This design was run with a modified .lib file in place of the original IHP SG13G2 PDK's. Gate delays, capacitances and power were changed (see the excerpt below), so these are not the results of the original IHP SG13G2. The PDK's .lef, .gds and wire RC files are unchanged.

<file path="src/rtl/proc_pkg.sv">
// Shared definitions for the register-file/ULA datapath: opcodes, sequencer
// states and instruction field positions.
package proc_pkg;

  typedef enum logic [2:0] {
    OP_ADD = 3'b000,
    OP_SUB = 3'b001,
    OP_AND = 3'b010,
    OP_OR  = 3'b011,
    OP_OUT = 3'b100,
    OP_LDI = 3'b101,
    OP_MOV = 3'b110,
    OP_NOP = 3'b111
  } opcode_t;

  typedef enum logic [1:0] {
    ST_IDLE,
    ST_LOAD_A,
    ST_LOAD_R,
    ST_WRITE
  } state_t;

  localparam int OP_MSB  = 15;
  localparam int OP_LSB  = 13;
  localparam int RX_MSB  = 12;
  localparam int RX_LSB  = 10;
  localparam int RY_MSB  = 9;
  localparam int RY_LSB  = 7;
  localparam int IMM_MSB = 9;
  localparam int IMM_LSB = 0;
  localparam int IMM_W   = IMM_MSB - IMM_LSB + 1;

  function automatic logic is_alu_op(input opcode_t op);
    return (op == OP_ADD) || (op == OP_SUB) || (op == OP_AND) || (op == OP_OR);
  endfunction

endpackage

</file>
<file path="src/rtl/instr_decoder.sv">
// Moore output decode: maps the sequencer state and latched instruction to
// every datapath enable and select line.
module instr_decoder
  import proc_pkg::*;
#(
  parameter int IW   = 16,
  parameter int NREG = 8
) (
  input  state_t            state,
  input  logic [IW-1:0]     ir,
  output logic              instr_ready,
  output logic [NREG-1:0]   reg_we,
  output logic              ra_we,
  output logic              rr_we,
  output logic [2:0]        mux_sel,
  output logic              imm_sel,
  output logic              r_sel,
  output logic [IMM_W-1:0]  imm_out,
  output logic [2:0]        alu_op,
  output logic              bus_we,
  output logic              busy,
  output logic              done
);

  opcode_t    op;
  logic [2:0] rx;
  logic [2:0] ry;
  logic       writes_reg;

  assign op         = opcode_t'(ir[OP_MSB:OP_LSB]);
  assign rx         = ir[RX_MSB:RX_LSB];
  assign ry         = ir[RY_MSB:RY_LSB];
  assign writes_reg = is_alu_op(op) || (op == OP_MOV) || (op == OP_LDI);
  assign imm_out    = ir[IMM_MSB:IMM_LSB];

  always_comb begin
    instr_ready = 1'b0;
    reg_we      = '0;
    ra_we       = 1'b0;
    rr_we       = 1'b0;
    mux_sel     = 3'd0;
    imm_sel     = 1'b0;
    r_sel       = 1'b0;
    alu_op      = 3'd0;
    bus_we      = 1'b0;
    busy        = 1'b1;
    done        = 1'b0;
    case (state)
      ST_IDLE: begin
        instr_ready = 1'b1;
        busy        = 1'b0;
      end
      ST_LOAD_A: begin
        mux_sel = rx;
        ra_we   = 1'b1;
      end
      ST_LOAD_R: begin
        alu_op = ir[OP_MSB:OP_LSB];
        rr_we  = 1'b1;
        if (op == OP_LDI)
          imm_sel = 1'b1;
        else if (op == OP_OUT)
          mux_sel = rx;
        else if (is_alu_op(op) || (op == OP_MOV))
          mux_sel = ry;
      end
      ST_WRITE: begin
        done = 1'b1;
        if (writes_reg) begin
          r_sel  = 1'b1;
          reg_we = NREG'(1) << rx;
        end else if (op == OP_OUT) begin
          mux_sel = rx;
          bus_we  = 1'b1;
        end
      end
      default: ;
    endcase
  end

endmodule

</file>
<file path="src/rtl/control_sequencer.sv">
// Multi-cycle Moore sequencer for the register-file/ULA datapath: accepts one
// instruction via valid/ready and steps it through LOAD_A, LOAD_R and WRITE.
module control_sequencer
  import proc_pkg::*;
#(
  parameter int IW   = 16,
  parameter int NREG = 8
) (
  input  logic              clock,
  input  logic              clear,
  input  logic [IW-1:0]     instr_in,
  input  logic              instr_valid,
  output logic              instr_ready,
  output logic [NREG-1:0]   reg_we,
  output logic              ra_we,
  output logic              rr_we,
  output logic [2:0]        mux_sel,
  output logic              imm_sel,
  output logic              r_sel,
  output logic [IMM_W-1:0]  imm_out,
  output logic [2:0]        alu_op,
  output logic              bus_we,
  output logic              busy,
  output logic              done
);

  state_t          state;
  state_t          state_n;
  logic [IW-1:0]   ir;
  logic            accept;

  logic [NREG-1:0] dec_reg_we;
  logic            dec_ra_we;
  logic            dec_rr_we;
  logic            dec_bus_we;
  logic            dec_done;

  always_comb begin
    state_n = state;
    accept  = 1'b0;
    case (state)
      ST_IDLE: begin
        if (instr_valid) begin
          accept  = 1'b1;
          state_n = (opcode_t'(instr_in[OP_MSB:OP_LSB]) == OP_NOP) ? ST_WRITE : ST_LOAD_A;
        end
      end
      ST_LOAD_A: state_n = ST_LOAD_R;
      ST_LOAD_R: state_n = ST_WRITE;
      ST_WRITE:  state_n = ST_IDLE;
      default:   state_n = ST_IDLE;
    endcase
  end

  always_ff @(posedge clock) begin
    if (clear) begin
      state <= ST_IDLE;
      ir    <= '0;
    end else begin
      state <= state_n;
      if (accept)
        ir <= instr_in;
    end
  end

  instr_decoder #(
    .IW   (IW),
    .NREG (NREG)
  ) u_decoder (
    .state       (state),
    .ir          (ir),
    .instr_ready (instr_ready),
    .reg_we      (dec_reg_we),
    .ra_we       (dec_ra_we),
    .rr_we       (dec_rr_we),
    .mux_sel     (mux_sel),
    .imm_sel     (imm_sel),
    .r_sel       (r_sel),
    .imm_out     (imm_out),
    .alu_op      (alu_op),
    .bus_we      (dec_bus_we),
    .busy        (busy),
    .done        (dec_done)
  );

  // A reset arriving mid-instruction must never commit a write, even in the
  // cycle it is asserted, so the enables are gated combinationally.
  assign reg_we = clear ? '0 : dec_reg_we;
  assign ra_we  = clear ? 1'b0 : dec_ra_we;
  assign rr_we  = clear ? 1'b0 : dec_rr_we;
  assign bus_we = clear ? 1'b0 : dec_bus_we;
  assign done   = clear ? 1'b0 : dec_done;

endmodule

</file>
<file path="config.mk">
export PLATFORM = ihp-sg13g2
export DESIGN_NAME = control_sequencer
export DESIGN_NICKNAME = d
export VERILOG_FILES = /design/src/rtl/proc_pkg.sv /design/src/rtl/instr_decoder.sv /design/src/rtl/control_sequencer.sv
export SDC_FILE = /design/constraint.sdc
export NUM_CORES = 1
export LEC_CHECK = 0
export BUFFER_PORTS_ARGS = -buffer_cell sg13g2_buf_2
export CAP_MARGIN = 20
export CORE_MARGIN = 22
export CORE_UTILIZATION = 45
export CTS_CLUSTER_DIAMETER = 50
export DETAILED_ROUTE_END_ITERATION = 16
export GPL_ROUTABILITY_DRIVEN = 0
export LIB_FILES = /design/modified/sg13g2_stdcell_typ_1p20V_25C.lib
export PLACE_DENSITY = 0.79
export SETUP_SLACK_MARGIN = 0.02
export SLEW_MARGIN = 15
export SYNTH_ARGS = -nofsm -noshare
export SYNTH_HDL_FRONTEND = slang
export SYNTH_SLANG_ARGS = --single-unit
</file>
<file path="constraint.sdc">
create_clock -name clock -period 1.2 [get_ports clock]
set_input_delay 0.24 -clock clock [delete_from_list [all_inputs] [get_ports clock]]
set_output_delay 0.24 -clock clock [all_outputs]
set_load 0.01 [all_outputs]
</file>
<file path="ihp-sg13g2_excerpts/config.mk">
# Some lines of ihp-sg13g2/config.mk
# A value set with ?= is a default, which the design's own settings replace.
export DONT_USE_CELLS += \
sg13g2_lgcp_1 \
sg13g2_sighold \
sg13g2_slgcp_1 \
sg13g2_dfrbp_2
export IO_PLACER_V ?= Metal2
export IO_PLACER_H ?= Metal3
export MIN_ROUTING_LAYER    ?= Metal2
export MAX_ROUTING_LAYER    ?= Metal5
</file>
<file path="ihp-sg13g2_excerpts/tech.lef">
# Some lines of ihp-sg13g2/lef/sg13g2_tech.lef
LAYER Metal1
  TYPE ROUTING ;
  DIRECTION HORIZONTAL ;
  PITCH 0.42 ;
  WIDTH 0.16 ;
END Metal1
LAYER Metal2
  TYPE ROUTING ;
  DIRECTION VERTICAL ;
  PITCH 0.48 ;
  WIDTH 0.20 ;
END Metal2
LAYER Metal3
  TYPE ROUTING ;
  DIRECTION HORIZONTAL ;
  PITCH 0.42 ;
  WIDTH 0.20 ;
END Metal3
LAYER Metal4
  TYPE ROUTING ;
  DIRECTION VERTICAL ;
  PITCH 0.48 ;
  WIDTH 0.20 ;
END Metal4
LAYER Metal5
  TYPE ROUTING ;
  DIRECTION HORIZONTAL ;
  PITCH 0.42 ;
  WIDTH 0.20 ;
END Metal5
# Some lines of ihp-sg13g2/lef/sg13g2_stdcell.lef
SITE CoreSite
  CLASS CORE ;
  SIZE 0.48 BY 3.78 ;
END CoreSite
</file>
<file path="ihp-sg13g2_excerpts/setRC.tcl">
# Some lines of ihp-sg13g2/setRC.tcl
# Resistance in kohm and capacitance in pF, per um of wire. Final timing uses extracted values instead.
set_layer_rc -layer Metal2 -resistance 2.53519E-03 -capacitance 1.69121E-04
set_layer_rc -layer Metal3 -resistance 1.54329E-03 -capacitance 1.82832E-04
set_layer_rc -layer Metal4 -resistance 6.31424E-04 -capacitance 1.66454E-04
set_layer_rc -layer Metal5 -resistance 6.84051E-04 -capacitance 8.57431E-05
set_wire_rc -signal -resistance 2.07259E-03 -capacitance 1.73072E-04
set_wire_rc -clock -resistance 2.48603E-03 -capacitance 1.44812E-04
</file>
<file path="ihp-sg13g2_excerpts/modified/cells.lib">
/* modified .lib: these are not the original PDK's values */
/* Excerpt of the modified library that the flow read. Cells: for some kinds of gate, the type with
   the most instances after synthesis (run 1). It also covers part of the worst setup path after
   layout (run 1). Some of that path's arcs have their delay table, with only the index points near
   the path's slews and loads. The other tables are samples, cut to their first index points.
   Everything else is left out. */
/* /design/modified/sg13g2_stdcell_typ_1p20V_25C.lib (modified) */
library (sg13g2_stdcell_typ_1p20V_25C) {
  delay_model : table_lookup;
  capacitive_load_unit (1,pf);
  leakage_power_unit : "1pW";
  time_unit : "1ns";
  voltage_unit : "1V";
  input_threshold_pct_fall : 50;
  input_threshold_pct_rise : 50;
  nom_voltage : 1.2;
  output_threshold_pct_fall : 50;
  output_threshold_pct_rise : 50;
  slew_lower_threshold_pct_fall : 20;
  slew_lower_threshold_pct_rise : 20;
  slew_upper_threshold_pct_fall : 80;
  slew_upper_threshold_pct_rise : 80;
  power_lut_template (POWER_7x7ds1) {
    variable_1 : input_transition_time;
    variable_2 : total_output_net_capacitance;
  }
  lu_table_template (TIMING_DELAY_7x7ds1) {
    variable_1 : input_net_transition;
    variable_2 : total_output_net_capacitance;
  }
  power_lut_template (passive_POWER_7x1ds1) {
    variable_1 : input_transition_time;
  }
  cell (sg13g2_a21oi_2) {
    area : 14.5152;
    cell_leakage_power : 471.629;
    pin (Y) {
      direction : "output";
      function : "!((A1*A2)+B1)";
      timing () {
        related_pin : "A1";
        timing_sense : negative_unate;
        timing_type : combinational;
        cell_rise (TIMING_DELAY_7x7ds1) {
          index_1 ("0.0186, 0.0966, 0.174");
          index_2 ("0.001, 0.0468, 0.078");
          values ( \
            "0.0328707, 0.13746, 0.207132", \
            "0.0518194, 0.162388, 0.232413", \
            "0.0617845, 0.183276, 0.254182" \
          );
        }
      }
      internal_power () {
        related_pin : "B1";
        rise_power (POWER_7x7ds1) {
          index_1 ("0.0186, 0.0966");
          index_2 ("0.001, 0.0468, 0.078");
          values ( \
            "0.00535066, 0.00658161, 0.00648128", \
            "0.00533412, 0.00604918, 0.00598542" \
          );
        }
      }
    }
    pin (A1) {
      direction : "input";
      capacitance : 0.00587117;
    }
    pin (A2) {
      direction : "input";
      capacitance : 0.00614108;
    }
    pin (B1) {
      direction : "input";
      capacitance : 0.00569651;
    }
  }
  cell (sg13g2_and2_1) {
    area : 9.072;
    cell_leakage_power : 225.68;
    pin (X) {
      direction : "output";
      function : "(A*B)";
      timing () {
        related_pin : "A";
        timing_sense : positive_unate;
        timing_type : combinational;
        cell_rise (TIMING_DELAY_7x7ds1) {
          index_1 ("0.0186, 0.0966, 0.174");
          index_2 ("0.001, 0.0234, 0.039");
          values ( \
            "0.0762421, 0.155344, 0.205603", \
            "0.11326, 0.193482, 0.243653", \
            "0.137553, 0.218724, 0.269155" \
          );
        }
      }
    }
    pin (A) {
      direction : "input";
      capacitance : 0.00241543;
    }
    pin (B) {
      direction : "input";
      capacitance : 0.00240931;
    }
  }
  cell (sg13g2_buf_1) {
    area : 7.2576;
    cell_leakage_power : 176.507;
    pin (X) {
      direction : "output";
      function : "A";
    }
    pin (A) {
      direction : "input";
      capacitance : 0.00169754;
    }
  }
  cell (sg13g2_buf_2) {
    area : 9.072;
    pin (X) {
      direction : "output";
      function : "A";
      timing () {
        related_pin : "A";
        timing_sense : positive_unate;
        timing_type : combinational;
        cell_rise (TIMING_DELAY_7x7ds1) {
          index_1 ("0.0186, 0.0966, 0.174");
          index_2 ("0.001, 0.0468, 0.078");
          values ( \
            "0.0762529, 0.171635, 0.231155", \
            "0.127171, 0.224023, 0.283478", \
            "0.160117, 0.258983, 0.31853" \
          );
        }
      }
    }
    pin (A) {
      direction : "input";
      capacitance : 0.00196444;
    }
  }
  cell (sg13g2_dfrbpq_1) {
    area : 48.9888;
    cell_leakage_power : 638.145;
    pin (Q) {
      direction : "output";
      function : "IQ";
    }
    pin (CLK) {
      direction : "input";
      capacitance : 0.00232653;
      internal_power () {
        rise_power (passive_POWER_7x1ds1) {
          index_1 ("0.0186, 0.0966, 0.174");
          values ( \
            "0.0113782, 0.0109803, 0.0110075" \
          );
        }
      }
    }
    pin (D) {
      direction : "input";
      capacitance : 0.00119248;
    }
    pin (RESET_B) {
      direction : "input";
      capacitance : 0.00427279;
    }
    ff (IQ,IQN) {
      clear : "RESET_B'";
      clocked_on : "CLK";
      next_state : "D";
    }
  }
  cell (sg13g2_dfrbpq_2) {
    area : 50.8032;
    pin (Q) {
      direction : "output";
      function : "IQ";
      timing () {
        related_pin : "CLK";
        timing_sense : non_unate;
        timing_type : rising_edge;
        cell_fall (TIMING_DELAY_7x7ds1) {
          index_1 ("0.0186, 0.0966");
          index_2 ("0.001, 0.0468");
          values ( \
            "0.198487, 0.272711", \
            "0.243204, 0.317342" \
          );
        }
      }
    }
    pin (CLK) {
      direction : "input";
      capacitance : 0.00233441;
    }
    pin (D) {
      direction : "input";
      capacitance : 0.00119556;
    }
    pin (RESET_B) {
      direction : "input";
      capacitance : 0.0043098;
    }
    ff (IQ,IQN) {
      clear : "RESET_B'";
      clocked_on : "CLK";
      next_state : "D";
    }
  }
  cell (sg13g2_inv_1) {
    area : 5.4432;
    cell_leakage_power : 102.695;
    pin (Y) {
      direction : "output";
      function : "!(A)";
      timing () {
        related_pin : "A";
        timing_sense : negative_unate;
        timing_type : combinational;
        cell_rise (TIMING_DELAY_7x7ds1) {
          index_1 ("0.0186, 0.0966, 0.174");
          index_2 ("0.001, 0.0234");
          values ( \
            "0.0238551, 0.0984804", \
            "0.0462067, 0.14776", \
            "0.0573728, 0.186795" \
          );
        }
      }
    }
    pin (A) {
      direction : "input";
      capacitance : 0.00263805;
    }
  }
  cell (sg13g2_nand2_1) {
    area : 7.2576;
    cell_leakage_power : 108.869;
    pin (Y) {
      direction : "output";
      function : "!(A*B)";
      internal_power () {
        related_pin : "B";
        rise_power (POWER_7x7ds1) {
          index_1 ("0.0186, 0.0966, 0.174");
          index_2 ("0.001, 0.0234");
          values ( \
            "0.00189897, 0.0020426", \
            "0.00175046, 0.00191008", \
            "0.00186371, 0.00185004" \
          );
        }
      }
    }
    pin (A) {
      direction : "input";
      capacitance : 0.00271277;
    }
    pin (B) {
      direction : "input";
      capacitance : 0.00279943;
    }
  }
  cell (sg13g2_nand2b_1) {
    area : 9.072;
    pin (Y) {
      direction : "output";
      function : "!(!A_N*B)";
      timing () {
        related_pin : "A_N";
        timing_sense : positive_unate;
        timing_type : combinational;
        cell_fall (TIMING_DELAY_7x7ds1) {
          index_1 ("0.0186, 0.0966");
          index_2 ("0.001, 0.0234, 0.039");
          values ( \
            "0.0801924, 0.203118, 0.285139", \
            "0.121418, 0.245103, 0.327322" \
          );
        }
      }
    }
    pin (A_N) {
      direction : "input";
      capacitance : 0.00210765;
    }
    pin (B) {
      direction : "input";
      capacitance : 0.00284385;
    }
  }
  cell (sg13g2_nand3_1) {
    area : 9.072;
    pin (Y) {
      direction : "output";
      function : "!(A*B*C)";
      timing () {
        related_pin : "B";
        timing_sense : negative_unate;
        timing_type : combinational;
        cell_rise (TIMING_DELAY_7x7ds1) {
          index_1 ("0.0186, 0.0966");
          index_2 ("0.001, 0.0234");
          values ( \
            "0.0378076, 0.119162", \
            "0.0730202, 0.174621" \
          );
        }
      }
      timing () {
        related_pin : "C";
        timing_sense : negative_unate;
        timing_type : combinational;
        cell_fall (TIMING_DELAY_7x7ds1) {
          index_1 ("0.0186, 0.0966, 0.174");
          index_2 ("0.001, 0.0234");
          values ( \
            "0.0731534, 0.246417", \
            "0.106103, 0.286417", \
            "0.127858, 0.320234" \
          );
        }
      }
    }
    pin (A) {
      direction : "input";
      capacitance : 0.00270698;
    }
    pin (B) {
      direction : "input";
      capacitance : 0.00282892;
    }
    pin (C) {
      direction : "input";
      capacitance : 0.00280042;
    }
  }
  cell (sg13g2_nor2_1) {
    area : 7.2576;
    cell_leakage_power : 146.775;
    pin (Y) {
      direction : "output";
      function : "!(A+B)";
    }
    pin (A) {
      direction : "input";
      capacitance : 0.0022197;
    }
    pin (B) {
      direction : "input";
      capacitance : 0.00213091;
    }
  }
  cell (sg13g2_nor3_1) {
    area : 9.072;
    pin (Y) {
      direction : "output";
      function : "!(A+B+C)";
      timing () {
        related_pin : "C";
        timing_sense : negative_unate;
        timing_type : combinational;
        cell_rise (TIMING_DELAY_7x7ds1) {
          index_1 ("0.174, 0.3294");
          index_2 ("0.001, 0.0234");
          values ( \
            "0.0761542, 0.249361", \
            "0.0943497, 0.296614" \
          );
        }
      }
    }
    pin (A) {
      direction : "input";
      capacitance : 0.00219802;
    }
    pin (B) {
      direction : "input";
      capacitance : 0.00220625;
    }
    pin (C) {
      direction : "input";
      capacitance : 0.00211609;
    }
  }
  cell (sg13g2_o21ai_1) {
    area : 9.072;
    cell_leakage_power : 146.902;
    pin (Y) {
      direction : "output";
      function : "!((A1+A2)*B1)";
      timing () {
        related_pin : "A1";
        timing_sense : negative_unate;
        timing_type : combinational;
        cell_rise (TIMING_DELAY_7x7ds1) {
          index_1 ("0.0186, 0.0966, 0.174");
          index_2 ("0.001, 0.0234");
          values ( \
            "0.0608258, 0.203501", \
            "0.086767, 0.232989", \
            "0.103634, 0.258226" \
          );
        }
      }
    }
    pin (A1) {
      direction : "input";
      capacitance : 0.00266352;
    }
    pin (A2) {
      direction : "input";
      capacitance : 0.00263907;
    }
    pin (B1) {
      direction : "input";
      capacitance : 0.00253561;
    }
  }
  cell (sg13g2_tiehi) {
    area : 7.2576;
    cell_leakage_power : 85.9378;
    pin (L_HI) {
      direction : "output";
      function : "1";
    }
  }
}
</file>
(results with the modified .lib)
== Word level (Yosys, flattened, before mapping) ==
Index checks and enable logic that the tools add are counted.
W data, S select, Z words.
Cells by class
  shift-type cells: 1
  bitwise operators: 0
  $mul: 0
  reduce and logical (&&, ||, !) cells: 7
  muxes and demuxes: 31
  $add $sub $neg: 0
  equal/unequal tests: 11
  divide/modulo/power cells: 0
  magnitude comparators: 0
Operators with widths (number)
  $mux W8: 3
  $mux W1: 18
  $mux W3: 6
  $eq A3 B3 Y1 const B: 4
  $pmux W3 S3: 1
  $pmux W2 S4: 1
  $shl A1 B3 Y8 const A: 1
  $eq A3 B2 Y1 const B: 2
  $logic_or A1 B1 Y1: 5
  $eq A2 B2 Y1 const B: 2
  $mux W2: 2
  $eq A3 B1 Y1 const B: 1
  $logic_not A3 Y1: 1
  $eq A2 B1 Y1 const B: 1
  $logic_not A2 Y1: 1
  $ne A2 B2 Y1 const B: 1
Storage, ports and cells
  bits in latches: 0
  memories: 0
  bits in writable memories: 0
  memory bits (read-only): 0
  bits in registers: 18

== Logic depth before layout (Yosys ltp) ==
Gate-level depths: netlist (run 1).
  depth in word-level cells: 9
  gate-level depth with buffers: 7
  gate-level depth less buffers: 4

== Cells and area by module ==
From an unflattened synthesis (run 1), not the netlist that was laid out.
Second synthesis, totals
  cell total of the unflattened synthesis: 145
  area, all modules: 2222.6 um2
Modules (own cells, without submodules)
  control_sequencer: cells an instance 93, area each 1774.5 um2, times used 1
  instr_decoder: cells an instance 52, area each 448.2 um2, times used 1

== Worst setup path before layout (run 1) ==
No wires, ideal clock.
  path type: register -> output
  from: register state[1]
  to: output reg_we[2]
  slack: 0.187 ns
  arrival time: 0.773 ns
  path buffers: 1
  stages on the path, launching flop included: 6
  cell sequence: dfrbpq_1 > buf_8 > nand2_1 > nor2_2 > nand3_1 > nor3_1
Between the ends
  longest elaborated chain between the ends: 3
Ends and longest elaborated chain
  start, declared: RTL line control_sequencer.sv:27  | state_t state;
  start signal, assigned: RTL line control_sequencer.sv:60  | state <= state_n;
  $eq A2 B2 Y1: RTL line instr_decoder.sv:48  | case (state)
  $mux W8: RTL line instr_decoder.sv:48
  $mux W8: RTL line control_sequencer.sv:88  | assign reg_we = clear ? '0 : dec_reg_we;
  end, declared: RTL line control_sequencer.sv:14  | output logic [NREG-1:0] reg_we,
No other way between the ends.

== Worst setup path after layout (run 1) ==
  from: register ir[14]
  to: output reg_we[0]
Between the ends
  longest elaborated chain between the ends: 9
Ends and longest elaborated chain
  start, declared: RTL line control_sequencer.sv:29  | logic [IW-1:0] ir;
  start signal, assigned: RTL line control_sequencer.sv:62  | ir <= instr_in;
  $eq A3 B1 Y1 or $logic_not A3 Y1 (tied branches): RTL line proc_pkg.sv:34  | return (op == OP_ADD) || (op == OP_SUB) || (op == OP_AND) || (op == OP_OR);
  $logic_or A1 B1 Y1 (3 in a row): RTL line proc_pkg.sv:34
  $logic_or A1 B1 Y1: RTL line instr_decoder.sv:33  | assign writes_reg = is_alu_op(op) || (op == OP_MOV) || (op == OP_LDI);
  $logic_or A1 B1 Y1 (*): RTL line instr_decoder.sv:33
  $mux W8 (*): RTL line instr_decoder.sv:69  | if (writes_reg) begin
  $mux W8 (*): RTL line instr_decoder.sv:48
  $mux W8 (*): RTL line control_sequencer.sv:88
Mark *: on every way between the ends. The rest lies on a longest branch, timed or not.

== Cells and area after synthesis (run 1), for the excerpt's cell types ==
Instances and area
  nand2_1: number 29, area of all instances 210.5 um2
  dfrbpq_1: number 18, area of all instances 881.8 um2
  buf_1: number 12, area of all instances 87.1 um2
  a21oi_2: number 10, area of all instances 145.2 um2
  nor2_1: number 9, area of all instances 65.3 um2
  nor3_1: number 5, area of all instances 45.4 um2
  inv_1: number 5, area of all instances 27.2 um2
  and2_1: number 4, area of all instances 36.3 um2
  nand2b_1: number 4, area of all instances 36.3 um2
  nand3_1: number 3, area of all instances 27.2 um2
  o21ai_1: number 3, area of all instances 27.2 um2
  tiehi: number 1, area of all instances 7.3 um2
  types not in the excerpt (8): number 31, area of all instances 377.4 um2
  total: number 134, area of all instances 1974.1 um2

== Cell delays on the worst setup path of the routed design (run 1) ==
Extracted parasitics: loads include the wires, and delays are computed at the effective capacitance, not at the whole load.
Start of the path
  path type: register -> output
  launch clock arrival: 0.2502 ns
Arcs
  dfrbpq_2: timing arc CLK->Q, edges rise->fall, input wire delay 0.0000 ns, slew at the input 0.0662 ns, fanout 3, load capacitance 0.0103 pF, arc delay 0.2408 ns, arrival at the output 0.4910 ns
  nand2b_1: timing arc A_N->Y, edges fall->fall, input wire delay 0.0001 ns, slew at the input 0.0351 ns, fanout 2, load capacitance 0.0104 pF, arc delay 0.1403 ns, arrival at the output 0.6315 ns
  nand3_1: timing arc B->Y, edges fall->rise, input wire delay 0.0002 ns, slew at the input 0.0932 ns, fanout 3, load capacitance 0.0145 pF, arc delay 0.1319 ns, arrival at the output 0.7635 ns
  nand3_1: timing arc C->Y, edges rise->fall, input wire delay 0.0003 ns, slew at the input 0.1067 ns, fanout 4, load capacitance 0.0167 pF, arc delay 0.2362 ns, arrival at the output 1.0000 ns
  nor3_1: timing arc C->Y, edges fall->rise, input wire delay 0.0004 ns, slew at the input 0.2040 ns, fanout 1, load capacitance 0.0032 pF, arc delay 0.0974 ns, arrival at the output 1.0978 ns
  buf_2: timing arc A->X, edges rise->rise, input wire delay 0.0000 ns, slew at the input 0.0845 ns, fanout 1, load capacitance 0.0143 pF, arc delay 0.1473 ns, arrival at the output 1.2450 ns
End of the path
  arrival time: 1.2454 ns
  required time: 0.9600 ns
  slack: -0.2854 ns

(results with the modified .lib)
==> results.json, run 1 <==
{
  "path_max_fanout": 4,
  "yosys_register_bits": 18,
  "endpoint_kind": "output pin",
  "worst_slack_ns": -0.2853,
  "wl_metal4_um": 135,
  "rows": 17,
  "finalCritPeriodShare_pct": 123.8,
  "crit_type": "flip-flop to output pin",
  "cpPeakStageDelay_ns": 0.24,
  "grt.total_usage_pct": 5.824,
  "final_cells": 212,
  "ir_drop_mv": 10.83,
  "final_nets": 231,
  "clk_latency_ns": 0.25,
  "die_w_um": 110.2,
  "drtAntennaViolNets": 0,
  "wl_mm": 5.002,
  "cts.sink_count": 18,
  "finClkSkew_ns": 0.001860,
  "required_ns": 0.96,
  "power.leakage_nw": 163.5,
  "final_layout_size_suffix_gt1_share_pct": 50.47,
  "yosysWarnings": 1,
  "max_freq_ghz": 0.6732,
  "numCtsBuffers": 5,
  "core_area_um2": 4226,
  "cts_buffer_depth": 2,
  "die_area_um2": 12150,
  "drt_first_pass_iters": 4,
  "violations": "setup timing",
  "worst_ep_arrival_time_ns": 1.25,
  "synthesis.area_um2": 1974,
  "grt_pass1_vias": 1143,
  "cts-root-buf": "buf_2",
  "grt_pass1_wl_mm": 7.581,
  "worst-path-stages": 5,
  "synth_cells": 134,
  "status": "complete, but fails checks",
  "n_tap_cell": 0,
  "antenna_found_initial": 0,
  "worst_pin_slew_ns": 0.3295,
  "path_buf_inv": 1,
  "critPathLaunch": "ir[14]",
  "dp_cells": 193,
  "ys_seq_area_share_pct": 44.67,
  "io_pins": 51,
  "setup-tns-final_ns": -2.883,
  "cts.hold.buffers_added": 0,
  "slowest_stage": "dfrbpq_2",
  "detailroute.via_count": 1071,
  "maxSlewHeadroom_pct": 86.86,
  "reg2reg_from": "state[1]",
  "drt-metal2-wl_mm": 2.615,
  "layout_min_cycle_time_ns": 1.485,
  "dp_hpwl_mm": 3.746,
  "layout-area-overhead-vs-synth_pct": 40.44,
  "crit_end": "reg_we[0]",
  "fp.dieH_um": 110.2,
  "clkSlewWorstSetupHoldPaths_ns": 0.07,
  "route.detailed.drc": 0,
  "portBuffers": 50,
  "grt_overflow_total": 0,
  "wl_per_cell_um": 23.59,
  "initial_utilization_pct": 46.72,
  "cts_htree_levels": 2,
  "syn-mean-instance-area_um2": 14.73,
  "maxSlewViolCount": 0,
  "grt_max_degree": 9,
  "reg2reg_slack_ns": 0.11,
  "r2r_end": "ir[4]",
  "crit_chain": "nand2b_1, nand3_1, nand3_1, nor3_1, buf_2",
  "cp-start-kind": "flip-flop",
  "drtIter0Drc": 42,
  "via_per_inst": 5.052,
  "drv_fanout": 0,
  "grt_setup_unrepaired": "yes",
  "metal3_length_mm": 2.251,
  "hold_viol_final": 0,
  "min_path_type": "primary input to flip-flop",
  "p_per_area_nw_per_um2": 479.2,
  "cap_violations": 0,
  "ys_types": 20,
  "crit_family": "simple AND/OR/NAND/NOR gates",
  "num_antenna_cells": 0,
  "cpMostUsedCell": "nand3_1",
  "reg2reg_depth": 6,
  "setup_viol": 15,
  "cts_tree": "done"
}
==> flip-flops by register name, summed over array words and instances, names as in the netlist <==
name	count
state	2
ir	16
==> worst min-delay path by stage <==
stage	start	end	depth (start not counted)
after floorplan	state[0]	state[0]	1
after global placement	state[0]	state[0]	1
after detailed placement	state[0]	state[0]	1
after CTS	instr_in[0]	ir[0]	3
after global routing	instr_in[0]	ir[0]	3
final	instr_in[7]	ir[7]	3
==> where the power goes <==
group | internal [W] | switching [W]
registers | 0.000885 | 0.0000211
logic | 0.000108 | 0.000118
clock network | 0.0000842 | 0.000112
total | 0.00108 | 0.000251
==> metrics by stage <==
| stage | area, µm² | setup WS (ns) | total power (W) | hold slack [ns] | util, % |
|---|---|---|---|---|---|
| 2_1_floorplan | 2097 | 0.1867 | 0.001052 | 0.3105 | - |
| 3_3_place_gp | 2417 | 0.1229 | 0.001094 | 0.3321 | 57.19 |
| 3_5_place_dp | 2417 | 0.02108 | 0.001101 | 0.3375 | 57.19 |
| 4_1_cts | 2642 | -0.1779 | 0.001308 | 0.1603 | 62.52 |
| 5_1_grt | 2772 | -0.3829 | 0.001385 | 0.1333 | 65.61 |
| 6_report | 2772 | -0.2853 | 0.001328 | 0.1713 | 65.61 |
==> layout make-up <==
| class | instances | area, µm² |
|---|---|---|
| clock buffers | 5 | 45.36 |
| multi-input cells | 94 | 930.8 |
| tie cells | 18 | 130.6 |
| clock inverters | 2 | 10.89 |
| fillers | 221 | 1453 |
| inverters | 5 | 29.03 |
| repair buffers | 70 | 734.8 |
| flip-flops and latches | 18 | 890.9 |
==> logic make-up (layout without fill, tap and decap cells) <==
kind of cell	count (synthesis)	count (layout)	synth area share, %
buffers and inverters	21	82	11.21
AO/OA/AOI/OAI	22	22	12.87
other	1	18	0.3676
AND/OR/NAND/NOR	72	72	30.88
flip-flops	18	18	44.67
==> layer usage <==
metal | track usage (%) | share of wire [%]
Metal3 | 9.145 | 45
Metal5 | 0 | 0
Metal4 | 0.07940 | 2.7
Metal2 | 14.81 | 52
==> cells in the mapped netlist <==
cell | instances | area (µm²)
nor2_2 | 2 | 21.77
nor2b_1 | 4 | 36.29
dfrbpq_1 | 18 | 881.8
inv_1 | 5 | 27.22
buf_1 | 12 | 87.09
buf_4 | 1 | 14.52
o21ai_1 | 3 | 27.22
tiehi | 1 | 7.258
nor3_1 | 5 | 45.36
nand3_1 | 3 | 27.22
a21oi_2 | 10 | 145.2
buf_8 | 2 | 47.17
nand4_1 | 1 | 10.89
nand2_1 | 29 | 210.5
nor2_1 | 9 | 65.32
nand2b_1 | 4 | 36.29
and2_1 | 4 | 36.29
nand2_2 | 11 | 119.8
a21oi_1 | 9 | 81.65
buf_16 | 1 | 45.36
==> worst min-delay path, cell delays in order <==
cell and delay (ns):
buf_2 0.08, nand2_2 0.04, a21oi_2 0.03
==> cells in the final DEF, fill, tap and decap left out <==
| master | instances |
|---|---|
| nor2b_2 | 4 |
| tiehi | 18 |
| nand2b_2 | 1 |
| o21ai_1 | 3 |
| nor2_1 | 6 |
| buf_4 | 1 |
| buf_2 | 54 |
| nor3_1 | 3 |
| dfrbpq_1 | 13 |
| and2_1 | 4 |
| nand4_1 | 1 |
| nand2_1 | 26 |
| nor3_2 | 2 |
| nand3_1 | 3 |
| dfrbpq_2 | 5 |
| nand2b_1 | 3 |
| nor2_2 | 5 |
| buf_1 | 12 |
| nand2_2 | 14 |
| buf_8 | 8 |
| inv_2 | 1 |
| a21oi_2 | 12 |
| a21oi_1 | 7 |
| inv_1 | 6 |
==> timing repair <==
item	4_1_cts	5_1_grt
pin swaps	12	5
resized for setup	19	18
setup endpoints to repair	15	35
setup buffers	10	2
(Power assumes the default switching activity.)
==> run 2, diff against run 1 <==
PLACE_DENSITY = 0.75   (was 0.79)
SETUP_SLACK_MARGIN = unset   (was 0.02)
(results with the modified .lib)
==> run 2 against run 1 <==
Wire length down 2.7%. Cell count grew 0.94%. Power grew 2.5%. Utilization increased by 1.6 points. Non-clock buffer count up 2. Worst setup slack improved by 0.034 ns. Via count grew 2.4%. Count of clock-buffer cells in the layout unchanged. Fmax rose by 2.3%. Flip-flop and latch count unchanged. Global-route usage fell by 0.56 points. The run still ends with setup timing unresolved. Register-to-register slack hardly changed.
==> results.json, run 2 (synthesis gave the netlist of run 1 again) <==
{
  "cts_buffer_depth": 2,
  "maxSlewHeadroom_pct": 91.19,
  "power.leakage_nw": 165.7,
  "io_pins": 51,
  "pwr-share-seq_pct": 66.3,
  "fin_area_um2": 2841,
  "power_frac_comb_pct": 18.2,
  "layout-area-overhead-vs-synth_pct": 43.93,
  "cts_tree": "done",
  "fp.dieH_um": 110.2,
  "maxSlewViolCount": 0,
  "wl_metal4_um": 65,
  "grt_setup_unrepaired": "yes",
  "setup-tns-final_ns": -2.682,
  "drv_fanout": 0,
  "ir_drop_mv": 12.95,
  "finalCritPeriodShare_pct": 121.0,
  "dp_cells": 194,
  "cap_violations": 0,
  "drt-metal2-wl_mm": 2.586,
  "drt_first_pass_iters": 4,
  "rows": 17,
  "slowest_stage": "dfrbpq_2",
  "place_ws_ns": 0.05196,
  "largest_register_ffs": 16,
  "regMostFlops": "ir",
  "grt_pass1_wl_mm": 6.919,
  "utilization_pct": 67.24,
  "place_area_um2": 2426,
  "p_per_area_nw_per_um2": 479.0,
  "largest_registers": "ir x16, state x2",
  "detailroute.via_count": 1097,
  "cts_htree_levels": 2,
  "final_cell_mix": "buf_2, nand2_1, tiehi",
  "status": "complete, but fails checks",
  "die_area_um2": 12150,
  "numCtsBuffers": 5,
  "metal3_length_mm": 2.217,
  "required_ns": 0.96,
  "layout_min_cycle_time_ns": 1.451,
  "swShare_pct": 19.61,
  "grt_pass1_vias": 1106,
  "cpMostUsedCell": "nand3_1",
  "clk_latency_ns": 0.26,
  "final_cells": 214,
  "cts.sink_count": 18,
  "max_freq_ghz": 0.6889,
  "worst_ep_arrival_time_ns": 1.21,
  "final_nets": 233,
  "crit_type": "flip-flop to output pin",
  "endpoint_kind": "output pin",
  "num_antenna_cells": 0,
  "wl_per_cell_um": 22.75,
  "antenna_found_initial": 0,
  "cts-root-buf": "buf_2",
  "finClkSkew_ns": 0.01233,
  "worst_pin_slew_ns": 0.2208,
  "p_sw_w": 0.0002669,
  "via_per_inst": 5.126,
  "min_path_type": "primary input to flip-flop",
  "cts.hold.buffers_added": 0,
  "drtIter0Drc": 39,
  "cpPeakStageDelay_ns": 0.25,
  "final_layout_size_suffix_gt1_share_pct": 49.53,
  "clkSlewWorstSetupHoldPaths_ns": 0.07,
  "grt.total_usage_pct": 5.263,
  "setup_viol": 17,
  "intPower_w": 0.001094,
  "crit_chain": "nand2b_1, nand3_1, nand3_1, nor2_1, buf_2",
  "violations": "setup timing",
  "cp-start-kind": "flip-flop",
  "drtAntennaViolNets": 0,
  "path_max_fanout": 4,
  "hold_viol_final": 0,
  "route.detailed.drc": 0,
  "die_w_um": 110.2,
  "wl_mm": 4.868,
  "final_common_cell": "buf_2",
  "n_tap_cell": 0,
  "portBuffers": 50,
  "grt_max_degree": 9,
  "initial_utilization_pct": 46.72,
  "dp_hpwl_mm": 3.704,
  "clock_power_share_pct": 15.5,
  "grt_overflow_total": 0,
  "worst_slack_ns": -0.2515,
  "core_area_um2": 4226
}
==> run 2: layout make-up <==
type / count / area (µm²)
sequential: 18 / 890.9
clock inverter: 2 / 10.89
timing repair buffer: 72 / 802.0
inverter: 5 / 29.03
fill: 207 / 1384
tie: 18 / 130.6
clock buffer: 5 / 45.36
multi-input combinational: 94 / 932.6
==> run 2: repair_timing <==
item                       4_1_cts  5_1_grt
hold endpoints to repair         0        0
pin swaps                        7       14
setup buffers                    7        7
resized for setup                4       36
setup endpoints to repair       14       32
==> run 2: power by group through the flow <==
stage               clock, W  combinational [W]  sequential, W
finish              0.000211           0.000247       0.000903
global route        0.000241           0.000271       0.000902
CTS                 0.000214           0.000193       0.000900
detailed placement         0           0.000184       0.000918
global placement           0           0.000179       0.000916
floorplan                  0           0.000143       0.000909
==> run 2: critical path: cells and delay by family (launching register included) <==
kind	cells	cell delay, ns
simple gates	4	0.56
flops	1	0.25
buf+inv	1	0.14
==> run 2: final timing paths <==
check | to | slack [ns] | from | cells past startpoint
worst max-delay path | reg_we[6] | -0.25 | ir[13] | 5
worst min-delay path | ir[4] | 0.16 | instr_in[4] | 3
worst max register to register | ir[6] | 0.10 | state[0] | 6
worst min register to register | ir[4] | 0.36 | ir[4] | 2
==> run 2: per-stage QoR <==
| step | total power [W] | hold slack, ns |
|---|---|---|
| 3_5_place_dp | 0.001102 | 0.3443 |
| 6_report | 0.001361 | 0.1639 |
| 4_1_cts | 0.001308 | 0.1591 |
| 3_3_place_gp | 0.001095 | 0.3354 |
| 5_1_grt | 0.001414 | 0.1358 |
| 2_1_floorplan | 0.001052 | 0.3105 |
==> run 2: layer usage <==
layer	GRT usage [%]	part of all wire, %
Metal5	0	0
Metal2	12.62	53
Metal4	0.03970	1.3
Metal3	8.850	46
==> run 3, diff against run 2 <==
PLACE_DENSITY = unset   (was 0.75)
PLACE_DENSITY_LB_ADDON = 0.12   (was unset)
(results with the modified .lib)
==> run 3 against run 2 <==
The flow still finishes with violations (setup timing). Clock power is essentially flat. Critical path type unchanged. Clock skew shrank 0.0036 ns. Die area is the same.
==> results.json, run 3 (synthesis gave the netlist of run 1 again) <==
{
  "ir_drop_mv": 4.552,
  "power_frac_comb_pct": 17.1,
  "n_tap_cell": 0,
  "drv_fanout": 0,
  "whs_path_depth": 3,
  "detailroute.via_count": 1060,
  "cts.hold.buffers_added": 0,
  "crit_type": "flip-flop to output pin",
  "cpMostUsedCell": "nand3_1",
  "worst_ep_arrival_time_ns": 1.15,
  "layout_min_cycle_time_ns": 1.392,
  "endpoint_kind": "output pin",
  "die_w_um": 110.2,
  "cts_tree": "done",
  "maxSlewHeadroom_pct": 89.71,
  "grt_setup_unrepaired": "yes",
  "critPathLaunch": "ir[14]",
  "setup_viol": 17,
  "path_max_fanout": 4,
  "p_sw_w": 0.0002584,
  "cts_buffer_depth": 2,
  "final_layout_size_suffix_gt1_share_pct": 46.67,
  "dp_hpwl_mm": 3.719,
  "grt_pass1_vias": 1063,
  "reg2reg_from": "state[1]",
  "portBuffers": 50,
  "final_nets": 229,
  "initial_utilization_pct": 46.72,
  "clkSlewWorstSetupHoldPaths_ns": 0.08,
  "p_per_area_nw_per_um2": 488.2,
  "die_area_um2": 12150,
  "hold_viol_final": 0,
  "slowest_stage": "dfrbpq_2",
  "pwr-share-seq_pct": 67.3,
  "final_common_cell": "buf_2",
  "clk_latency_ns": 0.26,
  "drtAntennaViolNets": 0,
  "layout-area-overhead-vs-synth_pct": 38.88,
  "swShare_pct": 19.31,
  "final_cells": 210,
  "status": "complete, but fails checks",
  "finClkSkew_ns": 0.008714,
  "fin_area_um2": 2742,
  "rows": 17,
  "crit_family": "simple AND/OR/NAND/NOR gates",
  "violations": "setup timing",
  "dp_cells": 193,
  "grt_max_degree": 9,
  "wl_per_cell_um": 22.44,
  "route.detailed.drc": 0,
  "regMostFlops": "ir",
  "core_area_um2": 4226,
  "utilization_pct": 64.88,
  "place_ws_ns": 0.05049,
  "reg2reg_slack_ns": 0.11,
  "worst_pin_slew_ns": 0.2581,
  "cap_violations": 0,
  "required_ns": 0.96,
  "path_buf_inv": 1,
  "cts_htree_levels": 2,
  "cp-start-kind": "flip-flop",
  "power.leakage_nw": 167.8,
  "antenna_found_initial": 0,
  "maxSlewViolCount": 0,
  "io_pins": 51,
  "clock_power_share_pct": 15.6,
  "grt_pass1_wl_mm": 7.056,
  "drt_first_pass_iters": 4,
  "worstHoldStart": "instr_in[3]",
  "wl_mm": 4.713,
  "grt_overflow_total": 0,
  "via_per_inst": 5.048,
  "setup-tns-final_ns": -2.258,
  "intPower_w": 0.001080,
  "worst-path-stages": 5,
  "cts.sink_count": 18,
  "cts-root-buf": "buf_2",
  "largest_registers": "ir x16, state x2",
  "finalCritPeriodShare_pct": 116.0,
  "place_area_um2": 2420,
  "crit_chain": "nand2b_1, nand3_1, nand3_1, nor3_1, buf_2",
  "cpPeakStageDelay_ns": 0.25,
  "min_path_type": "primary input to flip-flop",
  "drtIter0Drc": 71,
  "reg2reg_depth": 6,
  "num_antenna_cells": 0,
  "fp.dieH_um": 110.2,
  "max_freq_ghz": 0.7186,
  "grt.total_usage_pct": 5.357,
  "largest_register_ffs": 16,
  "worst_slack_ns": -0.1917,
  "final_cell_mix": "buf_2, nand2_1, tiehi",
  "numCtsBuffers": 5
}
## run 3: repair_timing
item / 4_1_cts / 5_1_grt
resized for setup: 4 / 24
setup endpoints to repair: 14 / 37
setup buffers: 6 / 4
gates cloned: 0 / 0
pin swaps: 9 / 5
## run 3: per-stage QoR
stage | total power (W) | hold slack (ns)
after CTS | 0.001308 | 0.1458
after global placement | 0.001096 | 0.3328
after detailed placement | 0.001102 | 0.3356
after global routing | 0.001396 | 0.1215
final | 0.001339 | 0.1595
after floorplan | 0.001052 | 0.3105
## run 3: worst reg2reg max path: stages, from the launching register on
cell,delay (ns)
dfrbpq_2,0.26
buf_8,0.11
nor2_2,0.08
and2_1,0.16
buf_4,0.19
nand2_1,0.09
a21oi_1,0.06
## run 3: power groups by stage
| stage | clock [W] | sequential (W) | combinational, W |
|---|---|---|---|
| after floorplan | 0 | 0.000909 | 0.000143 |
| after global routing | 0.000242 | 0.000902 | 0.000253 |
| final | 0.000209 | 0.000901 | 0.000229 |
| after CTS | 0.000215 | 0.000900 | 0.000193 |
| after global placement | 0 | 0.000915 | 0.000181 |
| after detailed placement | 0 | 0.000917 | 0.000185 |
## run 3: final timing paths
path | endpoint
setup / recovery | reg_we[0]
hold / removal | ir[3]
setup reg to reg | ir[13]
hold reg to reg | ir[6]
## run 3: final cells by class
cell class / count / area [µm²]
clock inverters: 2 / 10.89
tie cells: 18 / 130.6
flip-flops and latches: 18 / 890.9
inverters: 5 / 29.03
multi-input cells: 94 / 896.3
fillers: 222 / 1484
clock buffers: 5 / 45.36
repair buffers: 68 / 738.5
## run 3: per-layer routing
metal / routed length, µm / vias to the layer above / track usage, % / part of all wire [%]
Metal5: 0 / - / 0 / 0
Metal4: 117 / 0 / 0 / 2.5
Metal3: 1943 / 20 / 7.847 / 41
Metal2: 2652 / 473 / 14.45 / 56
Metal1: - / 567 / - / -
